## config.mk

```make
export PLATFORM = ihp-sg13g2
export DESIGN_NAME = calc_result_display
export DESIGN_NICKNAME = d
export VERILOG_FILES = /design/src/rtl/calc_pkg.sv /design/src/rtl/calc_result_display_bin2bcd_seq.sv /design/src/rtl/calc_result_display.sv
export SDC_FILE = /design/constraint.sdc
export NUM_CORES = 1
export LEC_CHECK = 0
export ABC_AREA = 0
export ABC_CLOCK_PERIOD_IN_PS = 1000
export CAP_MARGIN = 25
export CORE_UTILIZATION = 56
export CTS_CLUSTER_DIAMETER = 200
export DETAILED_ROUTE_END_ITERATION = 7
export DONT_BUFFER_PORTS = 1
export PLACE_DENSITY = 0.89
export SLEW_MARGIN = 20
export SYNTH_ARGS = -nofsm -noshare
export SYNTH_HDL_FRONTEND = slang
export SYNTH_HIERARCHICAL = 1
export SYNTH_SLANG_ARGS = --single-unit
export TNS_END_PERCENT = 50
```

## constraint.sdc

```tcl
create_clock -name clk -period 1 [get_ports clk]
set_input_delay 0.15 -clock clk [delete_from_list [all_inputs] [get_ports clk]]
set_output_delay 0.15 -clock clk [all_outputs]
set_load 0.02 [all_outputs]
```

## src/rtl/calc_pkg.sv

```systemverilog
// Shared types and seven-segment helpers for the calculator result display.
package calc_pkg;

    typedef enum logic [1:0] {IDLE, CONV, LATCH} state_t;

    localparam logic [6:0] SEG_BLANK = 7'h7F;
    localparam logic [6:0] SEG_MINUS = 7'b0111111;

    // Active-low {g,f,e,d,c,b,a}; codes above 9 cannot occur and show blank.
    function automatic logic [6:0] bcd_to_seg(input logic [3:0] d);
        case (d)
            4'd0:    bcd_to_seg = 7'b1000000;
            4'd1:    bcd_to_seg = 7'b1111001;
            4'd2:    bcd_to_seg = 7'b0100100;
            4'd3:    bcd_to_seg = 7'b0110000;
            4'd4:    bcd_to_seg = 7'b0011001;
            4'd5:    bcd_to_seg = 7'b0010010;
            4'd6:    bcd_to_seg = 7'b0000010;
            4'd7:    bcd_to_seg = 7'b1111000;
            4'd8:    bcd_to_seg = 7'b0000000;
            4'd9:    bcd_to_seg = 7'b0010000;
            default: bcd_to_seg = SEG_BLANK;
        endcase
    endfunction

endpackage

```

## src/rtl/calc_result_display_bin2bcd_seq.sv

```systemverilog
// Sequential double-dabble: one add-3/shift step per clock, WIDTH steps per conversion.
module bin2bcd_seq #(
    parameter int WIDTH = 8
) (
    input  logic             clk,
    input  logic             reset,
    input  logic             start,
    input  logic [WIDTH-1:0] bin,
    output logic             busy,
    output logic             done,
    output logic [11:0]      bcd
);
    localparam int CW = 4;

    logic [11:0]      bcd_q;
    logic [WIDTH-1:0] bin_q;
    logic [CW-1:0]    cnt_q;
    logic             busy_q;
    logic [11:0]      adj;

    always_comb begin
        adj = bcd_q;
        for (int i = 0; i < 3; i++)
            if (bcd_q[i*4 +: 4] >= 4'd5) adj[i*4 +: 4] = bcd_q[i*4 +: 4] + 4'd3;
    end

    // done marks the cycle whose closing edge performs the final step
    assign done = busy_q && (cnt_q == CW'(WIDTH-1));
    assign busy = busy_q;
    assign bcd  = bcd_q;

    always_ff @(posedge clk or negedge reset) begin
        if (!reset) begin
            bcd_q  <= '0;
            bin_q  <= '0;
            cnt_q  <= '0;
            busy_q <= 1'b0;
        end else if (start) begin
            bcd_q  <= '0;
            bin_q  <= bin;
            cnt_q  <= '0;
            busy_q <= 1'b1;
        end else if (busy_q) begin
            bcd_q  <= {adj[10:0], bin_q[WIDTH-1]};
            bin_q  <= {bin_q[WIDTH-2:0], 1'b0};
            cnt_q  <= cnt_q + 1'b1;
            if (done) busy_q <= 1'b0;
        end
    end

endmodule

```

## src/rtl/calc_result_display.sv

```systemverilog
// Captures the ALU result on a load_n falling edge, converts to BCD and scans a
// 4-digit common-anode display. Optional sign display: CALC_SIGN_DISPLAY_EN.
module calc_result_display
    import calc_pkg::*;
#(
    parameter int WIDTH        = 8,
    parameter int SYNC_STAGES  = 2,
    parameter int REFRESH_BITS = 16
) (
    input  logic             clk,
    input  logic             reset,
    input  logic             load_n,
    input  logic [WIDTH-1:0] result,
    input  logic             neg,
    output logic             busy,
    output logic [11:0]      bcd,
    output logic [6:0]       seg,
    output logic [3:0]       an
);
    state_t                  state, state_nx;
    logic [SYNC_STAGES-1:0]  sync_q;
    logic                    load_prev, load_evt, pending, start, latch_en;
    logic [WIDTH-1:0]        operand;
    logic                    conv_done, conv_busy_unused;
    logic [11:0]             conv_bcd, bcd_q;
    logic [REFRESH_BITS-1:0] refresh_q;
    logic [1:0]              digit;
    logic [6:0]              dig3;

    // Synchroniser idles high so reset release never looks like a falling edge
    always_ff @(posedge clk or negedge reset) begin
        if (!reset) begin
            sync_q    <= '1;
            load_prev <= 1'b1;
        end else begin
            sync_q    <= (sync_q << 1) | SYNC_STAGES'(load_n);
            load_prev <= sync_q[SYNC_STAGES-1];
        end
    end
    assign load_evt = load_prev & ~sync_q[SYNC_STAGES-1];

    always_ff @(posedge clk or negedge reset) begin
        if (!reset) state <= IDLE;
        else        state <= state_nx;
    end

    always_comb begin
        state_nx = state;
        case (state)
            IDLE:    if (load_evt || pending) state_nx = CONV;
            CONV:    if (conv_done) state_nx = LATCH;
            LATCH:   state_nx = IDLE;
            default: state_nx = IDLE;
        endcase
    end

    always_comb begin
        start    = (state == IDLE) && (load_evt || pending);
        latch_en = (state == LATCH);
        busy     = (state != IDLE);
    end

    // One-deep queue for a load that arrives while a conversion is in flight
    always_ff @(posedge clk or negedge reset) begin
        if (!reset)        pending <= 1'b0;
        else if (start)    pending <= pending && load_evt;
        else if (load_evt) pending <= 1'b1;
    end

`ifdef CALC_SIGN_DISPLAY_EN
    logic neg_cap, sign_q;
    assign operand = neg ? (~result + {{(WIDTH-1){1'b0}}, 1'b1}) : result;
    always_ff @(posedge clk or negedge reset) begin
        if (!reset) begin
            neg_cap <= 1'b0;
            sign_q  <= 1'b0;
        end else begin
            if (start)    neg_cap <= neg;
            if (latch_en) sign_q  <= neg_cap;
        end
    end
    assign dig3 = sign_q ? SEG_MINUS : SEG_BLANK;
`else
    logic unused_neg;
    assign unused_neg = neg;
    assign operand    = result;
    assign dig3       = SEG_BLANK;
`endif

    bin2bcd_seq #(.WIDTH(WIDTH)) u_conv (
        .clk   (clk),
        .reset (reset),
        .start (start),
        .bin   (operand),
        .busy  (conv_busy_unused),
        .done  (conv_done),
        .bcd   (conv_bcd)
    );

    always_ff @(posedge clk or negedge reset) begin
        if (!reset)        bcd_q <= '0;
        else if (latch_en) bcd_q <= conv_bcd;
    end
    assign bcd = bcd_q;

    always_ff @(posedge clk or negedge reset) begin
        if (!reset) refresh_q <= '0;
        else        refresh_q <= refresh_q + 1'b1;
    end
    assign digit = refresh_q[REFRESH_BITS-1 -: 2];

    always_comb begin
        an        = 4'b1111;
        an[digit] = 1'b0;
        seg       = SEG_BLANK;
        case (digit)
            2'd0: seg = bcd_to_seg(bcd_q[3:0]);
            2'd1: seg = (bcd_q[11:4] == 8'h00) ? SEG_BLANK : bcd_to_seg(bcd_q[7:4]);
            2'd2: seg = (bcd_q[11:8] == 4'h0)  ? SEG_BLANK : bcd_to_seg(bcd_q[11:8]);
            2'd3: seg = dig3;
            default: seg = SEG_BLANK;
        endcase
    end

endmodule

```

==> results of run 1 <==
==> logic make-up (layout without fill, tap and decap cells) <==
logic type             Yosys count  count (layout)
AND/OR/NAND/NOR                126             126
XOR/XNOR                        24              24
multiplexers                    12              12
buffers and inverters           35             148
AO/OA/AOI/OAI                   89              89
flip-flops                      59              59
==> how the worst max path moves through the flow <==
stage                        start      to  slack, ns  depth (start not counted)
3_5_place_dp    bcd[8]$_DFFE_PN0P_  seg[1]      -0.07                          6
6_report       bcd[10]$_DFFE_PN0P_  seg[4]      -0.41                          5
5_1_grt         bcd[9]$_DFFE_PN0P_  seg[1]      -0.51                          6
4_1_cts         bcd[9]$_DFFE_PN0P_  seg[4]      -0.41                          5
2_1_floorplan   bcd[8]$_DFFE_PN0P_  seg[4]      -0.09                          5
3_3_place_gp    bcd[8]$_DFFE_PN0P_  seg[1]      -0.03                          6
==> flip-flops by register name (all words and copies together) (netlist names) <==
name,flops
state,2
refresh_q,16
u_conv/busy,1
pending,1
u_conv/cnt_q,4
load_prev,1
u_conv/bin_q,8
u_conv/bcd,12
sync_q,2
bcd,12
==> worst reg2reg max path, stage delays in order, from the launching register on <==
cell	delay, ns
dfrbpq_1	0.20
nand4_1	0.17
nor3_2	0.13
buf_2	0.12
nand4_1	0.12
xnor2_1	0.12
==> power groups by stage <==
stage               Sequential, mW  Clock [mW]  Combinational (mW)
global route                  4.60        2.16                3.18
CTS                           4.52        2.04                2.82
finish                        4.53        2.02                2.90
detailed placement            4.54           0                2.72
floorplan                     4.51           0                1.92
global placement              4.50           0                2.59
==> metrics by stage <==
stage,cells,setup WS (ns),utilization
6_report,458,-0.412,0.723
5_1_grt,458,-0.506,0.723
3_5_place_dp,406,-0.0657,0.627
3_3_place_gp,406,-0.0330,0.627
4_1_cts,446,-0.408,0.698
2_1_floorplan,345,-0.0922,-
==> routing by layer <==
metal	routed length [um]	share of wire	up-vias
Metal5	0	0	-
Metal4	570	0.053	0
Metal3	4170	0.39	105
Metal2	6060	0.56	1292
Metal1	-	-	1452
==> synthesized netlist by cell type, drive strengths merged <==
cell type | count | area share
mux2 | 12 | 0.039
nor4 | 3 | 0.0058
buf | 18 | 0.028
a22oi | 6 | 0.012
nor3 | 6 | 0.011
nand3 | 11 | 0.018
a221oi | 5 | 0.013
xor2 | 7 | 0.018
and4 | 1 | 0.0026
xnor2 | 17 | 0.044
or2 | 4 | 0.0064
or4 | 1 | 0.0026
inv | 17 | 0.017
nand2 | 37 | 0.048
a21oi | 30 | 0.048
a21o | 5 | 0.011
nor2b | 5 | 0.0080
dfrbpq | 59 | 0.51
nand4 | 7 | 0.013
nand3b | 4 | 0.0090
and3 | 1 | 0.0022
nor2 | 29 | 0.037
nand2b | 6 | 0.0096
o21ai | 43 | 0.069
and2 | 11 | 0.018
==> area by class of cell <==
cell class / count / share of cell area
inverters: 17 / 0.0156
clock inverters: 5 / 0.00384
clock buffers: 26 / 0.0645
repair buffers: 100 / 0.145
flip-flops and latches: 59 / 0.410
multi-input cells: 251 / 0.360
==> what timing repair did <==
| item | CTS | global route |
|---|---|---|
| pin swaps | 8 | 17 |
| resized for setup | 18 | 29 |
| endpoints found under the hold margin | 68 | 59 |
| setup endpoints to repair | 15 | 45 |
| setup buffers | 0 | 13 |
| cloned | 0 | 0 |
==> flow_summary.ini, run 1 <==
[logic_synthesis]
synth_nets = 357
syn_avg_cell_area_sq_um = 16.4
synth_compound_area_frac = 0.153
synthCells = 345
seq_area_frac_synth = 0.512
yosysUniqueCellTypes = 29
synthSimpleGateAreaFrac = 0.191
synth_comb_area_leader = simple AND/OR/NAND/NOR gates
syn_area_sq_um = 5650
synth-seq-cells = 59
synth-xor-area-share = 0.0617
synth.yosys.warnings = 4
synth_mux_area_frac = 0.0385

[finish]
n_antenna_cell = 0
final_common_cell = buf_1
n_fill_cell = 397
area_growth_pct = 25.5
layout_common_cells = buf_1, dfrbpq_1, o21ai_1, nand2_1, a21oi_1
multiInputGateArea_sq_um = 2560
postLayoutCellArea_sq_um = 7090
nets = 458
drive_above_1_share = 0.164
regArea_sq_um = 2910

[worst_setup_path]
critPathBufInv = 1
crit_arrival_ns = 1.26
reg2reg_to = refresh_q[15]$_DFF_PN0_
crit_family = simple AND/OR/NAND/NOR gates
crit_type = register to output port
path_max_fanout = 5
crit_path_start_kind = register
rr_worst_depth = 5
r2r_start = refresh_q[6]$_DFF_PN0_
slowest_stage = or4_1
rrSetupSlack_ns = 0.03
endpoint_kind = output port
cpPeakStageDelay_ns = 0.28
path_cells = or4_1, nor2_2, o21ai_1, a221oi_1, buf_2
cp_data_required_time_ns = 0.85

[sta]
slew_violations = 0
fin_crit_ns = 1.41
holdWs_ns = -0.0801
min_period_over_period = 1.41
drv_fanout = 1
setup-tns-final_ns = -2.84
finalWorstSetupSlack_ns = -0.412
slew_headroom = 0.916
worst_clock_skew_ns = 0.00663
tightest_slew_ns = 0.210
rsz0062_at_grt = true
setup_viol = 10
fmax_mhz = 708
finalHoldViolations = 59

[power_and_ir_drop]
power.total_mw = 9.45
power_frac_seq = 0.480
powerDensity_nw_per_um2 = 1330
power.switching_mw = 2.71
p_clk_frac = 0.213
intPower_mw = 6.73
ir_worst_vdd_mv = 19.4
p_leak_nw = 230
swShare = 0.287
p_comb_frac = 0.307

[clock_tree]
cts.reportedPaths.clkPinSlew_ns = 0.03
cts_buffer_depth = 2
cts_buffers = 17
cts-hold-fix-buffers = 9
h-tree-depth = 4
cts_root_buffer = buf_4
clock_latency_ns = 0.33
clkSinkCount = 59
cts_tree = done

[grt]
grt_max_degree = 60
grt_util_all_layers = 0.0809
use_metal4 = 0.00233
grt_busiest_layer = Metal2
gr-usage-metal3 = 0.110
first_global_vias = 2691
grt_first_pass_wirelength_um = 16600
grt_overflow = 0
use_metal2 = 0.225
antenna_found_initial = 0

[run]
max_cap_viol_count = 0

[routing]
wirelength_um = 10800
routedWlPerCell_um = 23.6
drt_iter0_drc = 228
drc = 0
dr.pass1.iters = 4
vias = 2849
avgViaCountPerCell = 6.22
ant_nets = 0

[place]
dpl_cell_area_sq_um = 6150
gp_congestion = 0.504
numPortBuffers = 0
dpl.hpwl_um = 7050

[floorplan]
std_cell_rows = 26
die_width_um = 135
initial_core_util = 0.576
tap_cells = 0
fp.dieArea_sq_um = 18300
io_pins = 36
die_h_um = 135
core-area_sq_um = 9810

[status]
run_status = finished with violations
violations = hold timing, fanout limit, setup timing

[min_path]
hold_path_class = input port to asynchronous set/reset pin
No activity file was read; power rests on OpenSTA's default activity.
==> run 2, diff against run 1 <==
--- a/config.mk
+++ b/config.mk
@@ -8,6 +8,7 @@
 export ABC_AREA = 0
 export ABC_CLOCK_PERIOD_IN_PS = 1000
 export CAP_MARGIN = 25
+export CORE_ASPECT_RATIO = 1.75
 export CORE_UTILIZATION = 56
 export CTS_CLUSTER_DIAMETER = 200
 export DETAILED_ROUTE_END_ITERATION = 7
==> run 2 against run 1 <==
The flow still finishes with violations (hold timing, fanout limit, setup timing). Flip-flop and latch count unchanged. Register-to-register slack got worse by 0.09 ns. Count of clock-buffer cells in the layout is the same. First-iteration DRC count is 8.3% lower. Cell count is 2.2% lower. Fmax fell by 3.3%. Hold slack lost 0.00050 ns. Cell area decreased by 0.56%.
==> flow_summary.ini, run 2 (same netlist as run 1, synthesis figures left out) <==
[min_path]
hold_path_class = input port to asynchronous set/reset pin

[sta]
finalHoldViolations = 59
fin_crit_ns = 1.46
worst_clock_skew_ns = 0.00567
fmax_mhz = 685
rsz0062_at_grt = true
drv_fanout = 1
finalWorstSetupSlack_ns = -0.461
holdWs_ns = -0.0806
min_period_over_period = 1.46
setup_viol = 12
tightest_slew_ns = 0.239
slew_headroom = 0.905
slew_violations = 0

[routing]
dr.pass1.iters = 4
dr_wl_metal4_um = 756
avgViaCountPerCell = 6.26
routedWlPerCell_um = 23.4
drt_iter0_drc = 209
ant_nets = 0
dr_wl_metal3_um = 3620
drt-metal2-wl_um = 6100
drc = 0
vias = 2804
wirelength_um = 10500

[finish]
largest_reg_flops = 16
regArea_sq_um = 2910
n_fill_cell = 382
largest-register = refresh_q
drive_above_1_share = 0.172
final_common_cell = buf_1
layoutNonFillerInstCount = 448
multiInputGateArea_sq_um = 2560
area_growth_pct = 24.8
nets = 448
n_antenna_cell = 0
layout_common_cells = buf_1, dfrbpq_1, o21ai_1, nand2_1, buf_8

[place]
place_inst = 398
numPortBuffers = 0
dpl.hpwl_um = 6890
gp_congestion = 0.464

[grt]
grt_first_pass_wirelength_um = 16700
grt_util_all_layers = 0.0808
grt_overflow = 0
antenna_found_initial = 0
grt_max_degree = 60
first_global_vias = 2614

[floorplan]
die_h_um = 168
die_width_um = 111
tap_cells = 0
core-area_sq_um = 9690
io_pins = 36
fp.dieArea_sq_um = 18600
std_cell_rows = 34
initial_core_util = 0.583

[clock_tree]
cts_buffer_depth = 2
cts-hold-fix-buffers = 9
cts_root_buffer = buf_4
clock_latency_ns = 0.33
h-tree-depth = 4
cts.reportedPaths.clkPinSlew_ns = 0.03
cts_buffers = 17
clkSinkCount = 59
cts_tree = done

[worst_setup_path]
cp_data_required_time_ns = 0.85
endpoint_kind = output port
crit_path_start_kind = register
slowest_stage = dfrbpq_2
cpPeakStageDelay_ns = 0.18
crit_arrival_ns = 1.31
crit_start = bcd[10]$_DFFE_PN0P_
rrSetupSlack_ns = -0.06
path_cells = buf_1, buf_8, or2_1, o21ai_1, o21ai_1, buf_1, o21ai_1, buf_4
path_max_fanout = 7
r2r_start = refresh_q[4]$_DFF_PN0_
crit_type = register to output port
cpMostUsedCell = o21ai_1

[power_and_ir_drop]
ir_worst_vdd_mv = 16.7
power.total_mw = 9.48
p_leak_nw = 227
powerDensity_nw_per_um2 = 1340

[run]
max_cap_viol_count = 0

[status]
violations = hold timing, fanout limit, setup timing
run_status = finished with violations
-- run 2: changes by cell type in the layout (fill, tap and decap cells not counted), moves of 2 or more --
cell,previous run,this run
inv_1,18,20
buf_4,5,7
buf_2,17,15
buf_1,69,57
buf_8,26,28
-- run 2: worst max-delay path: cells and delay by family (launching register included) --
family	cells	cell delay, ns
buffers and inverters	4	0.38
AO/OA/AOI/OAI	3	0.27
flip-flops	1	0.18
AND/OR/NAND/NOR	1	0.14
-- run 2: routing by layer --
layer	global-route usage	vias to the layer above	part of all wire
Metal2	0.238	1242	0.58
Metal3	0.0971	127	0.34
Metal5	0	-	0.00048
Metal4	0.00663	2	0.072
Metal1	-	1433	-
-- run 2: path summary, 6_finish.rpt --
check / depth (start not counted) / end
worst max-delay path: 8 / seg[6]
worst min-delay path: 0 / sync_q[0]$_DFF_PN1_
worst max register to register: 5 / refresh_q[15]$_DFF_PN0_
worst min register to register: 0 / sync_q[1]$_DFF_PN1_
max in group asynchronous: 0 / state[0]$_DFFE_PN0P_
min in group clk: 0 / sync_q[1]$_DFF_PN1_
-- run 2: stage by stage --
step                utilization  setup slack (ns)  TNS (ns)  area, sq um
floorplan                     -           -0.0922    -0.178         5720
global placement          0.630           -0.0775    -0.398         6100
detailed placement        0.630            -0.122    -0.699         6100
CTS                       0.707            -0.425     -3.07         6850
global route              0.728            -0.545     -4.12         7050
finish                    0.728            -0.461     -3.07         7050
-- run 2: where the power goes --
group,switching [mW],internal (mW)
Sequential,0.447,4.09
Clock,0.703,1.32
Combinational,1.55,1.37
-- run 2: area by class of cell --
| type | instances | share of cell area |
|---|---|---|
| repair buffers | 90 | 0.142 |
| flip-flops and latches | 59 | 0.413 |
| clock inverters | 5 | 0.00386 |
| multi-input cells | 251 | 0.363 |
| inverters | 17 | 0.0136 |
| clock buffers | 26 | 0.0648 |
-- run 2: what timing repair did --
item / CTS / global route
endpoints found under the setup margin: 20 / 28
resized for setup: 24 / 27
pin swaps: 9 / 15
setup buffers: 3 / 7
hold endpoints to repair: 68 / 59
==> run 3, diff against run 2 <==
--- a/config.mk
+++ b/config.mk
@@ -10,6 +10,7 @@
 export CAP_MARGIN = 25
 export CORE_ASPECT_RATIO = 1.75
 export CORE_UTILIZATION = 56
+export CTS_BUF_LIST = sg13g2_buf_16
 export CTS_CLUSTER_DIAMETER = 200
 export DETAILED_ROUTE_END_ITERATION = 7
 export DONT_BUFFER_PORTS = 1
==> run 3 against run 2 <==
The flow finishes with violations (fanout limit, setup timing). Fmax grew 10%. Global-route usage rose by 0.72 points. Utilization increased by 1.1 points. Non-clock buffer count shrank 8. First-iteration DRC count up 6.7%. Routed wire length is 7.3% higher. Worst setup slack improved by 0.14 ns. Critical path depth decreased by 2. Register-to-register slack improved by 0.03 ns. Die area unchanged. Highest routed layer is now Metal4.
==> flow_summary.ini, run 3 (same netlist as run 1, synthesis figures left out) <==
[grt]
grt_first_pass_wirelength_um = 17900
grt_util_all_layers = 0.0880
grt_overflow = 0
grt_max_degree = 60
first_global_vias = 2702
antenna_found_initial = 0

[clock_tree]
clock_latency_ns = 0.21
clkSinkCount = 59
cts_tree = done
cts_buffer_depth = 2
cts.reportedPaths.clkPinSlew_ns = 0.02
h-tree-depth = 4
cts_root_buffer = buf_16
cts_buffers = 17

[routing]
avgViaCountPerCell = 6.58
vias = 2893
ant_nets = 0
drt_iter0_drc = 223
drc = 0
wirelength_um = 11300
routedWlPerCell_um = 25.6
dr.pass1.iters = 5

[worst_setup_path]
crit_type = register to output port
slowest_stage = or4_1
crit_arrival_ns = 1.18
cp_data_required_time_ns = 0.85
crit_path_start_kind = register
r2r_start = refresh_q[7]$_DFF_PN0_
critPathBufInv = 2
endpoint_kind = output port
cpMostUsedCell = buf_2
path_max_fanout = 3
path_cells = or4_1, buf_2, nor2_2, o21ai_1, a221oi_1, buf_2
reg2reg_to = refresh_q[15]$_DFF_PN0_
rrSetupSlack_ns = -0.03
rr_worst_depth = 6
crit_family = simple AND/OR/NAND/NOR gates
cpPeakStageDelay_ns = 0.26

[sta]
fmax_mhz = 754
worst_clock_skew_ns = 0.00848
min_period_over_period = 1.33
drv_fanout = 1
fin_crit_ns = 1.33
rsz0062_at_grt = true
tightest_slew_ns = 0.238
slew_violations = 0
setup_viol = 10
finalWorstSetupSlack_ns = -0.325
holdWs_ns = 0.0429
finalHoldViolations = 0
slew_headroom = 0.905

[finish]
largest-register = refresh_q
area_growth_pct = 26.8
layout_common_cells = buf_1, dfrbpq_1, o21ai_1, nand2_1, inv_1
final_common_cell = buf_1
drive_above_1_share = 0.155
nets = 440
largest_reg_flops = 16
n_antenna_cell = 0

[floorplan]
core-area_sq_um = 9690
die_h_um = 168
io_pins = 36
fp.dieArea_sq_um = 18600
std_cell_rows = 34
die_width_um = 111
initial_core_util = 0.583
tap_cells = 0

[place]
gp_congestion = 0.464
post-place-ws_ns = -0.122
numPortBuffers = 0
dpl.hpwl_um = 6890

[run]
max_cap_viol_count = 0

[power_and_ir_drop]
p_leak_nw = 222
powerDensity_nw_per_um2 = 1510
ir_worst_vdd_mv = 14.9

[min_path]
hold_path_class = input port to asynchronous set/reset pin

[status]
run_status = finished with violations
violations = fanout limit, setup timing
## run 3: cell type report
class | instances | area, sq um
Clock buffer | 17 | 771
Clock inverter | 14 | 76.2
Fill cell | 390 | 2520
Inverter | 17 | 98.0
Multi-Input combinational cell | 251 | 2550
Sequential cell | 59 | 2910
Timing Repair Buffer | 82 | 753
## run 3: metal layers
layer   up-vias  GRT usage  routed length [um]
Metal1     1412          -                   -
Metal2     1347      0.264                6600
Metal3      134      0.101                3850
Metal4        0    0.00944                 802
Metal5        -          0                   0
## run 3: repair_timing
| item | CTS | global route |
|---|---|---|
| endpoints found under the hold margin | 1 | 0 |
| endpoints found under the setup margin | 25 | 26 |
| gates resized for setup | 17 | 15 |
| setup buffers | 6 | 4 |
| pin swaps | 10 | 5 |
| hold buffers | 1 | 0 |
## run 3: per-stage QoR
stage          setup TNS (ns)   util  power (mW)  instance area, sq um  instances
5_1_grt                 -3.14  0.740        11.3                  7160        440
2_1_floorplan          -0.178      -        6.43                  5720        345
3_3_place_gp           -0.398  0.630        7.04                  6100        398
6_report                -2.15  0.740        10.9                  7160        440
3_5_place_dp           -0.699  0.630        7.17                  6100        398
4_1_cts                 -2.21  0.731        10.8                  7080        436
## run 3: worst max path at each step
stage                     endpoint  cells past startpoint           startpoint
after global placement      seg[3]                      6  bcd[11]$_DFFE_PN0P_
after global routing        seg[4]                      6   bcd[8]$_DFFE_PN0P_
after CTS                   seg[4]                      6   bcd[8]$_DFFE_PN0P_
final                       seg[4]                      6   bcd[8]$_DFFE_PN0P_
after detailed placement    seg[6]                      7  bcd[11]$_DFFE_PN0P_
after floorplan             seg[4]                      5   bcd[8]$_DFFE_PN0P_
## run 3: worst register-to-register path, delay by kind of cell (launching register included)
kind                   cells  stage delay (ns)
flip-flops                 1             0.19
buffers and inverters      2             0.22
XOR/XNOR                   1             0.12
AND/OR/NAND/NOR            3             0.38
## run 3: report_power, final
part / total, mW / switching, mW / internal, mW
sequential: 4.55 / 0.452 / 4.10
clock: 3.42 / 0.931 / 2.49
combinational: 2.89 / 1.59 / 1.30
total: 10.9 / 2.97 / 7.88
